**config.mk**
```make
export PLATFORM = asap7
export DESIGN_NAME = nabp_angle_sequencer
export DESIGN_NICKNAME = d
export VERILOG_FILES = /design/src/rtl/nabp_angle_sequencer.sv
export SDC_FILE = /design/constraint.sdc
export NUM_CORES = 1
export LEC_CHECK = 0
export ABC_AREA = 1
export BUFFER_PORTS_ARGS = -buffer_cell BUFx2_ASAP7_75t_R
export CORE_MARGIN = 1
export CORE_UTILIZATION = 45
export CORNER = WC
export DETAILED_ROUTE_END_ITERATION = 12
export GPL_TIMING_DRIVEN = 0
export PLACE_DENSITY_LB_ADDON = 0.05
export SYNTH_ARGS = -nofsm -noshare
export SYNTH_HDL_FRONTEND = slang
export SYNTH_SLANG_ARGS = --single-unit
```
**constraint.sdc**
```tcl
# times in ps, capacitances in fF
create_clock -name clk -period 560 [get_ports clk]
set_clock_uncertainty 15 [all_clocks]
set_input_delay 112 -clock clk [delete_from_list [all_inputs] [get_ports clk]]
set_output_delay 112 -clock clk [all_outputs]
set_load 2 [all_outputs]
```
**src/rtl/nabp_angle_sequencer.sv**
```systemverilog
// Responder for the angle request handshake: serves a configured sequence of
// projection angles (start, step, count) with modulo-ANGLE_LIMIT wrap.
module nabp_angle_sequencer #(
  parameter int ANGLE_WIDTH = 12,
  parameter int ANGLE_LIMIT = 2880,
  parameter int COUNT_WIDTH = 10
) (
  input  logic                   clk,
  input  logic                   reset,
  input  logic                   cfg_start,
  input  logic [ANGLE_WIDTH-1:0] cfg_angle_start,
  input  logic [ANGLE_WIDTH-1:0] cfg_angle_step,
  input  logic [COUNT_WIDTH-1:0] cfg_angle_count,
  input  logic                   fr_next_angle,
  output logic                   fr_next_angle_ack,
  output logic [ANGLE_WIDTH-1:0] fr_angle,
  output logic                   fr_has_next_angle,
  output logic                   sq_busy,
  output logic                   sq_done
);

  typedef enum logic [1:0] {IDLE, READY, ACK, WAIT_LOW} state_t;

  localparam logic [ANGLE_WIDTH:0] LIMIT_W = (ANGLE_WIDTH+1)'(ANGLE_LIMIT);

  state_t                 state_q, state_d;
  logic [ANGLE_WIDTH-1:0] next_val_q, next_val_d;
  logic [ANGLE_WIDTH-1:0] step_q, step_d;
  logic [COUNT_WIDTH-1:0] remaining_q, remaining_d;
  logic [ANGLE_WIDTH-1:0] angle_q, angle_d;
  logic                   ack_q, ack_d;
  logic                   has_next_q, has_next_d;
  logic                   busy_q, busy_d;
  logic                   done_q, done_d;
  logic [ANGLE_WIDTH:0]   sum;
  logic [ANGLE_WIDTH:0]   start_w;
  logic [ANGLE_WIDTH:0]   step_w;

  // Single conditional subtraction: a reduced value may still exceed the
  // limit if the raw input is at least twice ANGLE_LIMIT.
  function automatic logic [ANGLE_WIDTH-1:0] reduce(input logic [ANGLE_WIDTH:0] x);
    logic [ANGLE_WIDTH:0] r;
    r = (x >= LIMIT_W) ? (x - LIMIT_W) : x;
    return r[ANGLE_WIDTH-1:0];
  endfunction

  always_comb begin
    state_d     = state_q;
    next_val_d  = next_val_q;
    step_d      = step_q;
    remaining_d = remaining_q;
    angle_d     = angle_q;
    ack_d       = 1'b0;
    has_next_d  = has_next_q;
    busy_d      = busy_q;
    done_d      = 1'b0;
    sum         = {1'b0, next_val_q} + {1'b0, step_q};
    start_w     = {1'b0, cfg_angle_start};
    step_w      = {1'b0, cfg_angle_step};

    unique case (state_q)
      IDLE: begin
        if (cfg_start) begin
          next_val_d  = reduce(start_w);
          step_d      = reduce(step_w);
          remaining_d = cfg_angle_count;
          if (cfg_angle_count != '0) begin
            state_d    = READY;
            busy_d     = 1'b1;
            has_next_d = 1'b1;
          end else begin
            done_d = 1'b1;
          end
        end
      end
      READY: begin
        if (fr_next_angle) begin
          angle_d     = next_val_q;
          next_val_d  = reduce(sum);
          remaining_d = remaining_q - COUNT_WIDTH'(1);
          has_next_d  = (remaining_q != COUNT_WIDTH'(1));
          ack_d       = 1'b1;
          state_d     = ACK;
        end
      end
      ACK: begin
        state_d = WAIT_LOW;
      end
      WAIT_LOW: begin
        if (!fr_next_angle) begin
          if (remaining_q != '0) begin
            state_d = READY;
          end else begin
            state_d = IDLE;
            busy_d  = 1'b0;
            done_d  = 1'b1;
          end
        end
      end
      default: state_d = IDLE;
    endcase
  end

  always_ff @(posedge clk) begin
    if (reset) begin
      state_q     <= IDLE;
      next_val_q  <= '0;
      step_q      <= '0;
      remaining_q <= '0;
      angle_q     <= '0;
      ack_q       <= 1'b0;
      has_next_q  <= 1'b0;
      busy_q      <= 1'b0;
      done_q      <= 1'b0;
    end else begin
      state_q     <= state_d;
      next_val_q  <= next_val_d;
      step_q      <= step_d;
      remaining_q <= remaining_d;
      angle_q     <= angle_d;
      ack_q       <= ack_d;
      has_next_q  <= has_next_d;
      busy_q      <= busy_d;
      done_q      <= done_d;
    end
  end

  assign fr_next_angle_ack = ack_q;
  assign fr_angle          = angle_q;
  assign fr_has_next_angle = has_next_q;
  assign sq_busy           = busy_q;
  assign sq_done           = done_q;

endmodule

```
==> metrics.md, run 1 <==
| Metric | Value |
|---|---|
| Outcome | `finished clean` |
| DPL Wire Length | `915 um` |
| Largest cells by area after synthesis | `DFFHQNx1, AOI21x1, OA21x2` |
| Final cell count without fillers | `625` |
| Reg-to-reg startpoint | `next_val_q[0]` |
| Post-Syn Nets | `504` |
| Final Hold Viols | `0` |
| Area Overhead vs Synth | `16.4%` |
| Clock sinks | `52` |
| GRT Max-Usage Layer | `M2` |
| Critical Path End Type | `register` |
| Max Slew Vio Count | `0` |
| Reg clk slew, reported paths | `52 ps` |
| M3 usage | `0.174` |
| Max Cap Viol | `0` |
| First-pass GRT wire length | `1840 um` |
| Crit Path Max Fanout | `5` |
| Final ANT Viol Nets | `0` |
| Setup crit start kind | `register` |
| Via density | `6.48` |
| Number of hold buffers added after CTS | `0` |
| Vias in the first global route | `3,865` |
| Syn Inst Count | `465` |
| Synthesized area | `54.3 um^2` |
| R2r worst-path depth | `12` |
| M4 wire length | `64 um` |
| Routed via count | `4,049` |
| Slew margin rel. | `0.602` |
| Worst slew pin tran | `127 ps` |
| Site Rows | `40` |
| Die W | `13.0 um` |
| VDD IR max | `3790 uV` |
| RSZ-0062 raised after global routing | `true` |
| Worst-Skew Late Latency | `92 ps` |
| Number of top-level pins | `54` |
| Largest net degree at the start of global routing | `18` |
| Die Y | `13.0 um` |
| Arrival @ worst endpoint | `611 ps` |
| Post-layout util | `0.534` |
| Top-count cell post-synth | `INVx1` |
| Seq/Total Area, Yosys | `0.279` |
| Final Setup Violations | `0` |
| Worst endpoint required time | `613 ps` |
| First drt pass iteration count | `4` |
| Root cell of the clock tree | `BUFx4` |
| Diode count | `0` |
| Avg Synthesized Cell Area | `0.117 um^2` |
| Power per standard cell area | `6520 nW/um^2` |
| Final period util | `0.995` |
| H-tree level count | `2` |
| Global Route M4 Usage | `0.0280` |
| DRC Markers | `0` |
| Wl on M2 | `496 um` |
| Share of post-route cells with drive strength above 1 | `0.406` |
| Synth cell count leaders | `INVx1, DFFHQNx1, OA21x2` |
| Most common flop cell mapped by yosys | `DFFHQNx1` |
| Initial core utilization | `0.459` |
| Ys async rst share | `0` |
| Total Routing Usage GR | `0.0877` |
| CP Launch Point | `next_val_q[0]` |
| Die footprint | `169 um^2` |
| Cell count after placement | `598` |
| FMAX | `1.79 GHz` |
| Layout net count | `583` |
| Num CTS Buffers | `5` |
| Gr ovfl total | `0` |
| Worst hold stages | `2` |
| M3 wire length | `554 um` |
| Wire per inst | `1.84 um` |
| Synth area leader | `DFFHQNx1` |
| Core box area | `118 um^2` |
| Synth cell types | `31` |
| Flop and latch count out of synthesis | `52` |
| CTS tree | `built` |
| Max clock buf depth | `2` |
| Hold crit path type | `input port to register` |
| Final wirelength | `1150 um` |
| 1st-iter DRT viols | `65` |
| Yosys warns | `1` |
| Worst hold start | `cfg_angle_step[2]` |
| GPL Wtd Cong | `0.555` |
| GR Layer Usage M2 | `0.202` |
| Port Buffers | `53` |
| Overall Power | `413 uW` |
| Tmin final | `557 ps` |
| Crit Path Category | `register to register` |
| Pleak | `750 nW` |
| Post-synth top area share | `0.279` |
==> area by class of cell <==
class | instances | area [um^2]
inverters | 63 | 2.83
clock inverters | 2 | 0.190
fillers | 669 | 55.1
multi-input cells | 326 | 34.7
flip-flops and latches | 52 | 15.2
clock buffers | 6 | 0.948
well taps | 80 | 2.33
repair buffers | 72 | 5.37
plain buffers | 24 | 1.76
==> critical path, cell delays in order (launching register included) <==
cell	delay (ps)
DFFHQNx1	101
NOR2x2	31
FAx1	53
AOI21x1	36
OAI21x1	37
OAI21x1	36
XOR2x2	60
OAI21x1	21
OAI21x1	32
AOI21x1	42
NAND2x1	31
NAND2x1	19
AOI21x1	18
==> metrics by stage <==
stage | setup slack, ps | cell area (um^2) | TNS, ps | hold slack, ps
finish | 2.89 | 63.3 | 0 | 33.2
global route | -28.2 | 63.3 | -149 | 27.0
CTS | -11.6 | 62.7 | -34.2 | 31.5
detailed placement | -36.0 | 60.5 | -188 | 63.5
global placement | -32.5 | 60.5 | -159 | 62.5
floorplan | 14.1 | 54.3 | 0 | 60.6
==> cells in the final DEF (no fill, tap or decap) <==
master / synthesis / routed
XNOR2x2: 8 / 8
XNOR2x1: 1 / 1
OA211x2: 10 / 10
AND5x1: 2 / 2
AND2x2: 19 / 19
BUFx4: 0 / 5
INVx2: 3 / 5
OAI22x1: 1 / 1
BUFx6f: 0 / 1
MAJx2: 2 / 2
AND3x1: 15 / 14
AO21x1: 38 / 38
NAND2x1: 44 / 44
AO22x1: 1 / 1
OR2x2: 1 / 1
DFFHQNx1: 52 / 52
INVx1: 60 / 58
XOR2x2: 18 / 18
FAx1: 1 / 1
NOR3x1: 1 / 1
OR4x1: 2 / 2
BUFx2: 23 / 91
BUFx24: 0 / 1
INVx3: 0 / 1
OR3x1: 6 / 6
NOR2x1: 33 / 32
AOI221x1: 4 / 4
NAND3x1: 1 / 1
AOI21x1: 46 / 46
AO221x1: 2 / 2
AND3x2: 0 / 1
BUFx3: 1 / 4
OA21x2: 50 / 50
INVx6: 0 / 1
NOR2x2: 2 / 3
OAI21x1: 17 / 17
AND4x1: 1 / 1
==> power breakdown <==
part / internal [mW] / switching [mW]
combinational: 0.102 / 0.117
sequential: 0.115 / 0.0176
clock: 0.0285 / 0.0318
total: 0.245 / 0.167
==> state kept, by name, summed over array words and instances (netlist names) <==
| signal | cells |
|---|---|
| remaining_q | 10 |
| step_q | 12 |
| sq_done | 1 |
| fr_next_angle_ack | 1 |
| next_val_q | 12 |
| fr_has_next_angle | 1 |
| state_q | 2 |
| sq_busy | 1 |
| fr_angle | 12 |
==> worst paths after layout <==
kind / slack, ps / end
setup / recovery: 3 / next_val_q[10]
hold / removal: 33 / step_q[2]
setup reg to reg: 3 / next_val_q[10]
hold reg to reg: 62 / fr_angle[0]
==> cell families (layout without fill, tap and decap cells) <==
family	after synthesis	in the layout	share of synthesized area
AO/OA/AOI/OAI	169	169	0.337
buffers and inverters	87	167	0.0840
AND/OR/NAND/NOR	127	127	0.211
adder cells (fa/ha/maj)	3	3	0.00859
flip-flops	52	52	0.279
XOR/XNOR	27	27	0.0800
==> per-layer routing <==
metal  up-vias  part of all wire
M4          34             0.056
M5           0             0.033
M2        2187              0.43
M6           0                 0
M7           -                 0
M3         136              0.48
M1        1692                 -
==> repair_timing <==
| item | in CTS | in global routing |
|---|---|---|
| setup buffers | 11 | 8 |
| gates resized for setup | 1 | 3 |
| setup endpoints to repair | 7 | 8 |
| gates cloned | 0 | 0 |
| pin swaps | 11 | 7 |
| endpoints found under the hold margin | 0 | 0 |
Note: power is estimated with default switching activity, not from simulation.
==> inputs of run 2 (changes only) <==
- RECOVER_POWER: not set -> 100
==> run 2 against run 1 <==
Worst setup slack better by 0.37 ps. Largest cell class unchanged. Clock power hardly changed. Register-to-register slack hardly changed. Final area is 0.12% lower. Largest power group unchanged. Sequential cell count stayed put. Wire length hardly changed. Final cell count stayed put. Fmax hardly changed. Hold slack better by 0.28 ps. First-iteration DRC count stayed put. Global-route usage stayed put.
==> metrics.md, run 2 (synthesis gave the netlist of run 1 again) <==
| Metric | Value |
|---|---|
| Worst setup margin | `3.27 ps` |
| DPL Wire Length | `915 um` |
| Pleak | `749 nW` |
| GRT Max-Usage Layer | `M2` |
| Most common cell after layout, fill and taps aside | `BUFx2` |
| Max Slew Vio Count | `0` |
| Max Cap Viol | `0` |
| Vias in the first global route | `3,865` |
| FMAX | `1.80 GHz` |
| H-tree level count | `2` |
| Num CTS Buffers | `5` |
| Final ANT Viol Nets | `0` |
| Slew margin rel. | `0.550` |
| First-pass GRT wire length | `1840 um` |
| Die W | `13.0 um` |
| Via density | `6.46` |
| Max incr delay on CP | `101 ps` |
| Final period util | `0.994` |
| Crit-path leading delay family | `compound AO/OA/AOI/OAI gates` |
| Port Buffers | `53` |
| Die Y | `13.0 um` |
| DRC Markers | `0` |
| Worst hold stages | `2` |
| Layout net count | `583` |
| Tmin final | `557 ps` |
| RSZ-0062 raised after global routing | `true` |
| Crit Path Max Fanout | `5` |
| Critical R2R Capture | `next_val_q[10]` |
| Global Route M4 Usage | `0.0280` |
| First drt pass iteration count | `3` |
| GPL Wtd Cong | `0.555` |
| Final wirelength | `1150 um` |
| Clock sinks | `52` |
| Number of top-level pins | `54` |
| Largest net degree at the start of global routing | `18` |
| M3 usage | `0.174` |
| Gr ovfl total | `0` |
| VDD IR max | `3790 uV` |
| CP Launch Point | `next_val_q[0]` |
| Crit Path Category | `register to register` |
| Worst hold start | `cfg_angle_step[2]` |
| 1st-iter DRT viols | `65` |
| Overall Power | `412 uW` |
| Crit path buffers/inverters | `0` |
| R2r worst-path depth | `12` |
| CP max-delay cell | `DFFHQNx1` |
| Worst endpoint required time | `613 ps` |
| Crit path cell chain | `NOR2x2 -> FAx1 -> AOI21x1 -> OAI21x1 -> OAI21x1 -> XOR2x2 -> OAI21x1 -> OAI21x1 -> AOI21x1 -> NAND2x1 -> NAND2x1 -> AOI21x1` |
| Core box area | `118 um^2` |
| Root cell of the clock tree | `BUFx4` |
| Total Routing Usage GR | `0.0877` |
| Die footprint | `169 um^2` |
| Worst slew pin tran | `144 ps` |
| Reg clk slew, reported paths | `51 ps` |
| Dpl ws | `-36.0 ps` |
| CTS tree | `built` |
| Minimum hold slack | `33.5 ps` |
| Final Setup Violations | `0` |
| Critical Path End Type | `register` |
| Power per standard cell area | `6520 nW/um^2` |
| Diode count | `0` |
| Share of post-route cells with drive strength above 1 | `0.402` |
| Site Rows | `40` |
| GR Layer Usage M2 | `0.202` |
| Worst-Skew Late Latency | `92 ps` |
| Final Hold Viols | `0` |
| Reg-to-reg startpoint | `next_val_q[0]` |
| Outcome | `finished clean` |
| Wire per inst | `1.84 um` |
| Setup crit start kind | `register` |
| Arrival @ worst endpoint | `610 ps` |
| Post-layout util | `0.534` |
| R2r setup slk | `3 ps` |
| Routed via count | `4,035` |
| Initial core utilization | `0.459` |
| Cell mode on critical path | `OAI21x1` |
| Hold crit path type | `input port to register` |
| Max clock buf depth | `2` |
| Area Overhead vs Synth | `16.3%` |
| Hold EP | `step_q[2]` |
| Most frequent cells in the layout | `BUFx2, INVx1, DFFHQNx1` |
==> run 2: power by group <==
part           internal [mW]  switching [mW]
Sequential             0.115          0.0176
Clock                 0.0285          0.0318
Combinational          0.101           0.117
Total                  0.245           0.166
==> run 2: timing repair <==
| item | 4_1_cts | 5_1_grt |
|---|---|---|
| setup buffers | 11 | 8 |
| pin swaps | 11 | 7 |
| resized for setup | 1 | 3 |
| hold endpoints to repair | 0 | 0 |
| hold buffers | 0 | 0 |
| setup endpoints to repair | 7 | 8 |
==> run 2: worst max path at each step <==
| stage | endpoint | slack [ps] | cells after the start |
|---|---|---|---|
| floorplan | next_val_q[10] | 14 | 12 |
| global placement | next_val_q[9] | -32 | 13 |
| detailed placement | next_val_q[9] | -36 | 12 |
| CTS | next_val_q[6] | -12 | 12 |
| global route | next_val_q[10] | -28 | 12 |
| finish | next_val_q[10] | 3 | 12 |
==> run 2: area by class of cell <==
type                            instances  area (um^2)
Buffer                                 24         1.76
Clock buffer                            6        0.948
Clock inverter                          2        0.190
Fill cell                             671         55.2
Inverter                               63         2.83
Multi-Input combinational cell        326         34.6
Sequential cell                        52         15.2
Tap cell                               80         2.33
Timing Repair Buffer                   72         5.37
==> run 2: stage by stage <==
stage	area [um^2]	TNS [ps]	instances
floorplan	54.3	0	465
global placement	60.5	-159	598
detailed placement	60.5	-188	598
CTS	62.7	-34.2	617
global route	63.2	-166	625
finish	63.2	0	625
==> run 2: worst register-to-register path, stage by stage (launching register included) <==
cell      delay (ps)
DFFHQNx1         101
NOR2x2            31
FAx1              53
AOI21x1           36
OAI21x1           37
OAI21x1           36
XOR2x2            60
OAI21x1           21
OAI21x1           32
AOI21x1           42
NAND2x1           31
NAND2x1           19
AOI21x1           18
==> run 2: metal layers <==
layer  part of all wire  wire length [um]
M2                 0.43               496
M3                 0.48               551
M4                0.056                65
M5                0.033                38
M6                    0                 0
M7                    0                 0
==> inputs of run 3 (changes only) <==
- BUFFER_PORTS_ARGS: -buffer_cell BUFx2_ASAP7_75t_R -> not set
- DONT_BUFFER_PORTS: not set -> 1
==> run 3 against run 2 <==
Critical path depth down 1. Worst setup slack better by 4.1 ps. Hold slack got worse by 23 ps. Power down 3.3%.
==> metrics.md, run 3 (synthesis gave the netlist of run 1 again) <==
| Metric | Value |
|---|---|
| Max Slew Vio Count | `0` |
| Die Y | `13.0 um` |
| FMAX | `1.81 GHz` |
| R2r worst-path depth | `11` |
| DRC Markers | `0` |
| Most frequent cells in the layout | `INVx1, DFFHQNx1, OA21x2` |
| Critical Path End Type | `register` |
| Layout net count | `538` |
| Max Cap Viol | `0` |
| Final Hold Viols | `0` |
| Power per standard cell area | `6670 nW/um^2` |
| First-pass GRT wire length | `1880 um` |
| Worst slew pin tran | `126 ps` |
| Slew margin rel. | `0.607` |
| Final period util | `0.987` |
| Reg clk slew, reported paths | `47 ps` |
| Setup TNS | `0 ps` |
| Share of post-route cells with drive strength above 1 | `0.358` |
| Final ANT Viol Nets | `0` |
| Diode count | `0` |
| Port Buffers | `0` |
| Area Overhead vs Synth | `9.93%` |
| Worst setup margin | `7.40 ps` |
| Gr ovfl total | `0` |
| H-tree level count | `2` |
| Overall Power | `398 uW` |
| First drt pass iteration count | `4` |
| Hold crit path type | `input port to register` |
| Max clock buf depth | `2` |
| Worst-Skew Late Latency | `89 ps` |
| 1st-iter DRT viols | `39` |
| Worst endpoint required time | `639 ps` |
| R2r setup slk | `7 ps` |
| Most common cell after layout, fill and taps aside | `INVx1` |
| Outcome | `finished clean` |
| Num CTS Buffers | `5` |
| Crit Path Max Fanout | `5` |
| Reg-to-reg startpoint | `remaining_q[0]` |
| Final Setup Violations | `0` |
| Clock sinks | `52` |
| FF/Latch Area | `15.2 um^2` |
| Fill count | `702` |
| Arrival @ worst endpoint | `632 ps` |
| Root cell of the clock tree | `BUFx4` |
| VDD IR max | `2980 uV` |
| Via density | `6.89` |
| Number of top-level pins | `54` |
| RSZ-0062 raised after global routing | `true` |
| Wire per inst | `2.08 um` |
| Vias in the first global route | `3,812` |
| Hold EP | `remaining_q[6]` |
| Wl on M2 | `492 um` |
| Highest Signal Layer | `M5` |
| Total Routing Usage GR | `0.0903` |
| Cell count after placement | `545` |
| Critical R2R Capture | `sq_busy` |
| CTS tree | `built` |
| Area of the multi-input gates | `34.7 um^2` |
| M4 wire length | `94 um` |
| M3 wire length | `576 um` |
| Pleak | `687 nW` |
| Die W | `13.0 um` |
| Tmin final | `553 ps` |
| Crit Path Category | `register to register` |
| Core box area | `118 um^2` |
| Setup crit start kind | `register` |
| Final wirelength | `1210 um` |
| Site Rows | `40` |
| Initial core utilization | `0.459` |
| Final cell count without fillers | `580` |
| Routed via count | `3,999` |
| Dpl ws | `-38.3 ps` |
| DPL Wire Length | `942 um` |
| GPL Wtd Cong | `0.575` |
| Worst hold stages | `2` |
| Worst hold start | `cfg_angle_count[6]` |
| Largest net degree at the start of global routing | `16` |
| Die footprint | `169 um^2` |
-- run 3: power by group --
| group | switching (mW) | leakage, nW | internal (mW) |
|---|---|---|---|
| Sequential | 0.0174 | 143 | 0.115 |
| Clock | 0.0292 | 14.5 | 0.0205 |
| Combinational | 0.117 | 529 | 0.0984 |
-- run 3: layer usage --
metal	up-vias	global-route usage
M1	1601	-
M2	2192	0.206
M3	177	0.177
M4	29	0.0333
M5	0	0.0252
M6	0	0
M7	-	0
-- run 3: how the worst max path moves through the flow --
| stage | start | to | slack [ps] | cells past startpoint |
|---|---|---|---|---|
| after floorplan | step_q[0] | next_val_q[10] | 14 | 12 |
| after global placement | next_val_q[0] | next_val_q[9] | -32 | 13 |
| after detailed placement | next_val_q[0] | next_val_q[6] | -38 | 12 |
| after CTS | next_val_q[0] | next_val_q[6] | 0.3 | 12 |
| after global routing | next_val_q[0] | next_val_q[10] | -12 | 12 |
| final | remaining_q[0] | sq_busy | 7 | 11 |
-- run 3: worst max-delay path: stages (launching register included) --
cell      delay (ps)
DFFHQNx1         105
AND2x2            47
NAND2x1           22
NOR2x1            36
AND3x1            68
AND3x1            61
AND2x2            46
NAND2x1           24
NAND2x1           34
AND3x1            46
NOR2x1            16
OA21x2            37
-- run 3: repair_timing --
item | 4_1_cts | 5_1_grt
endpoints found under the hold margin | 1 | 0
setup endpoints to repair | 7 | 8
hold buffers | 1 | 0
gates resized for setup | 1 | 7
pin swaps | 8 | 15
setup buffers | 14 | 12
-- run 3: through the flow --
stage | instance area, um^2 | hold WS (ps) | utilization
2_1_floorplan | 54.3 | 60.6 | -
3_3_place_gp | 56.7 | 62.6 | 0.479
3_5_place_dp | 56.7 | 63.5 | 0.479
4_1_cts | 58.7 | 9.70 | 0.496
5_1_grt | 59.7 | 4.67 | 0.505
6_report | 59.7 | 10.8 | 0.505
-- run 3: cell type report --
class,instances,area share
Multi-Input combinational cell,326,0.581
Sequential cell,52,0.254
Inverter,63,0.0481
Tap cell,80,0.0391
Timing Repair Buffer,27,0.0337
Buffer,24,0.0295
Clock buffer,7,0.0132
Clock inverter,1,0.00122
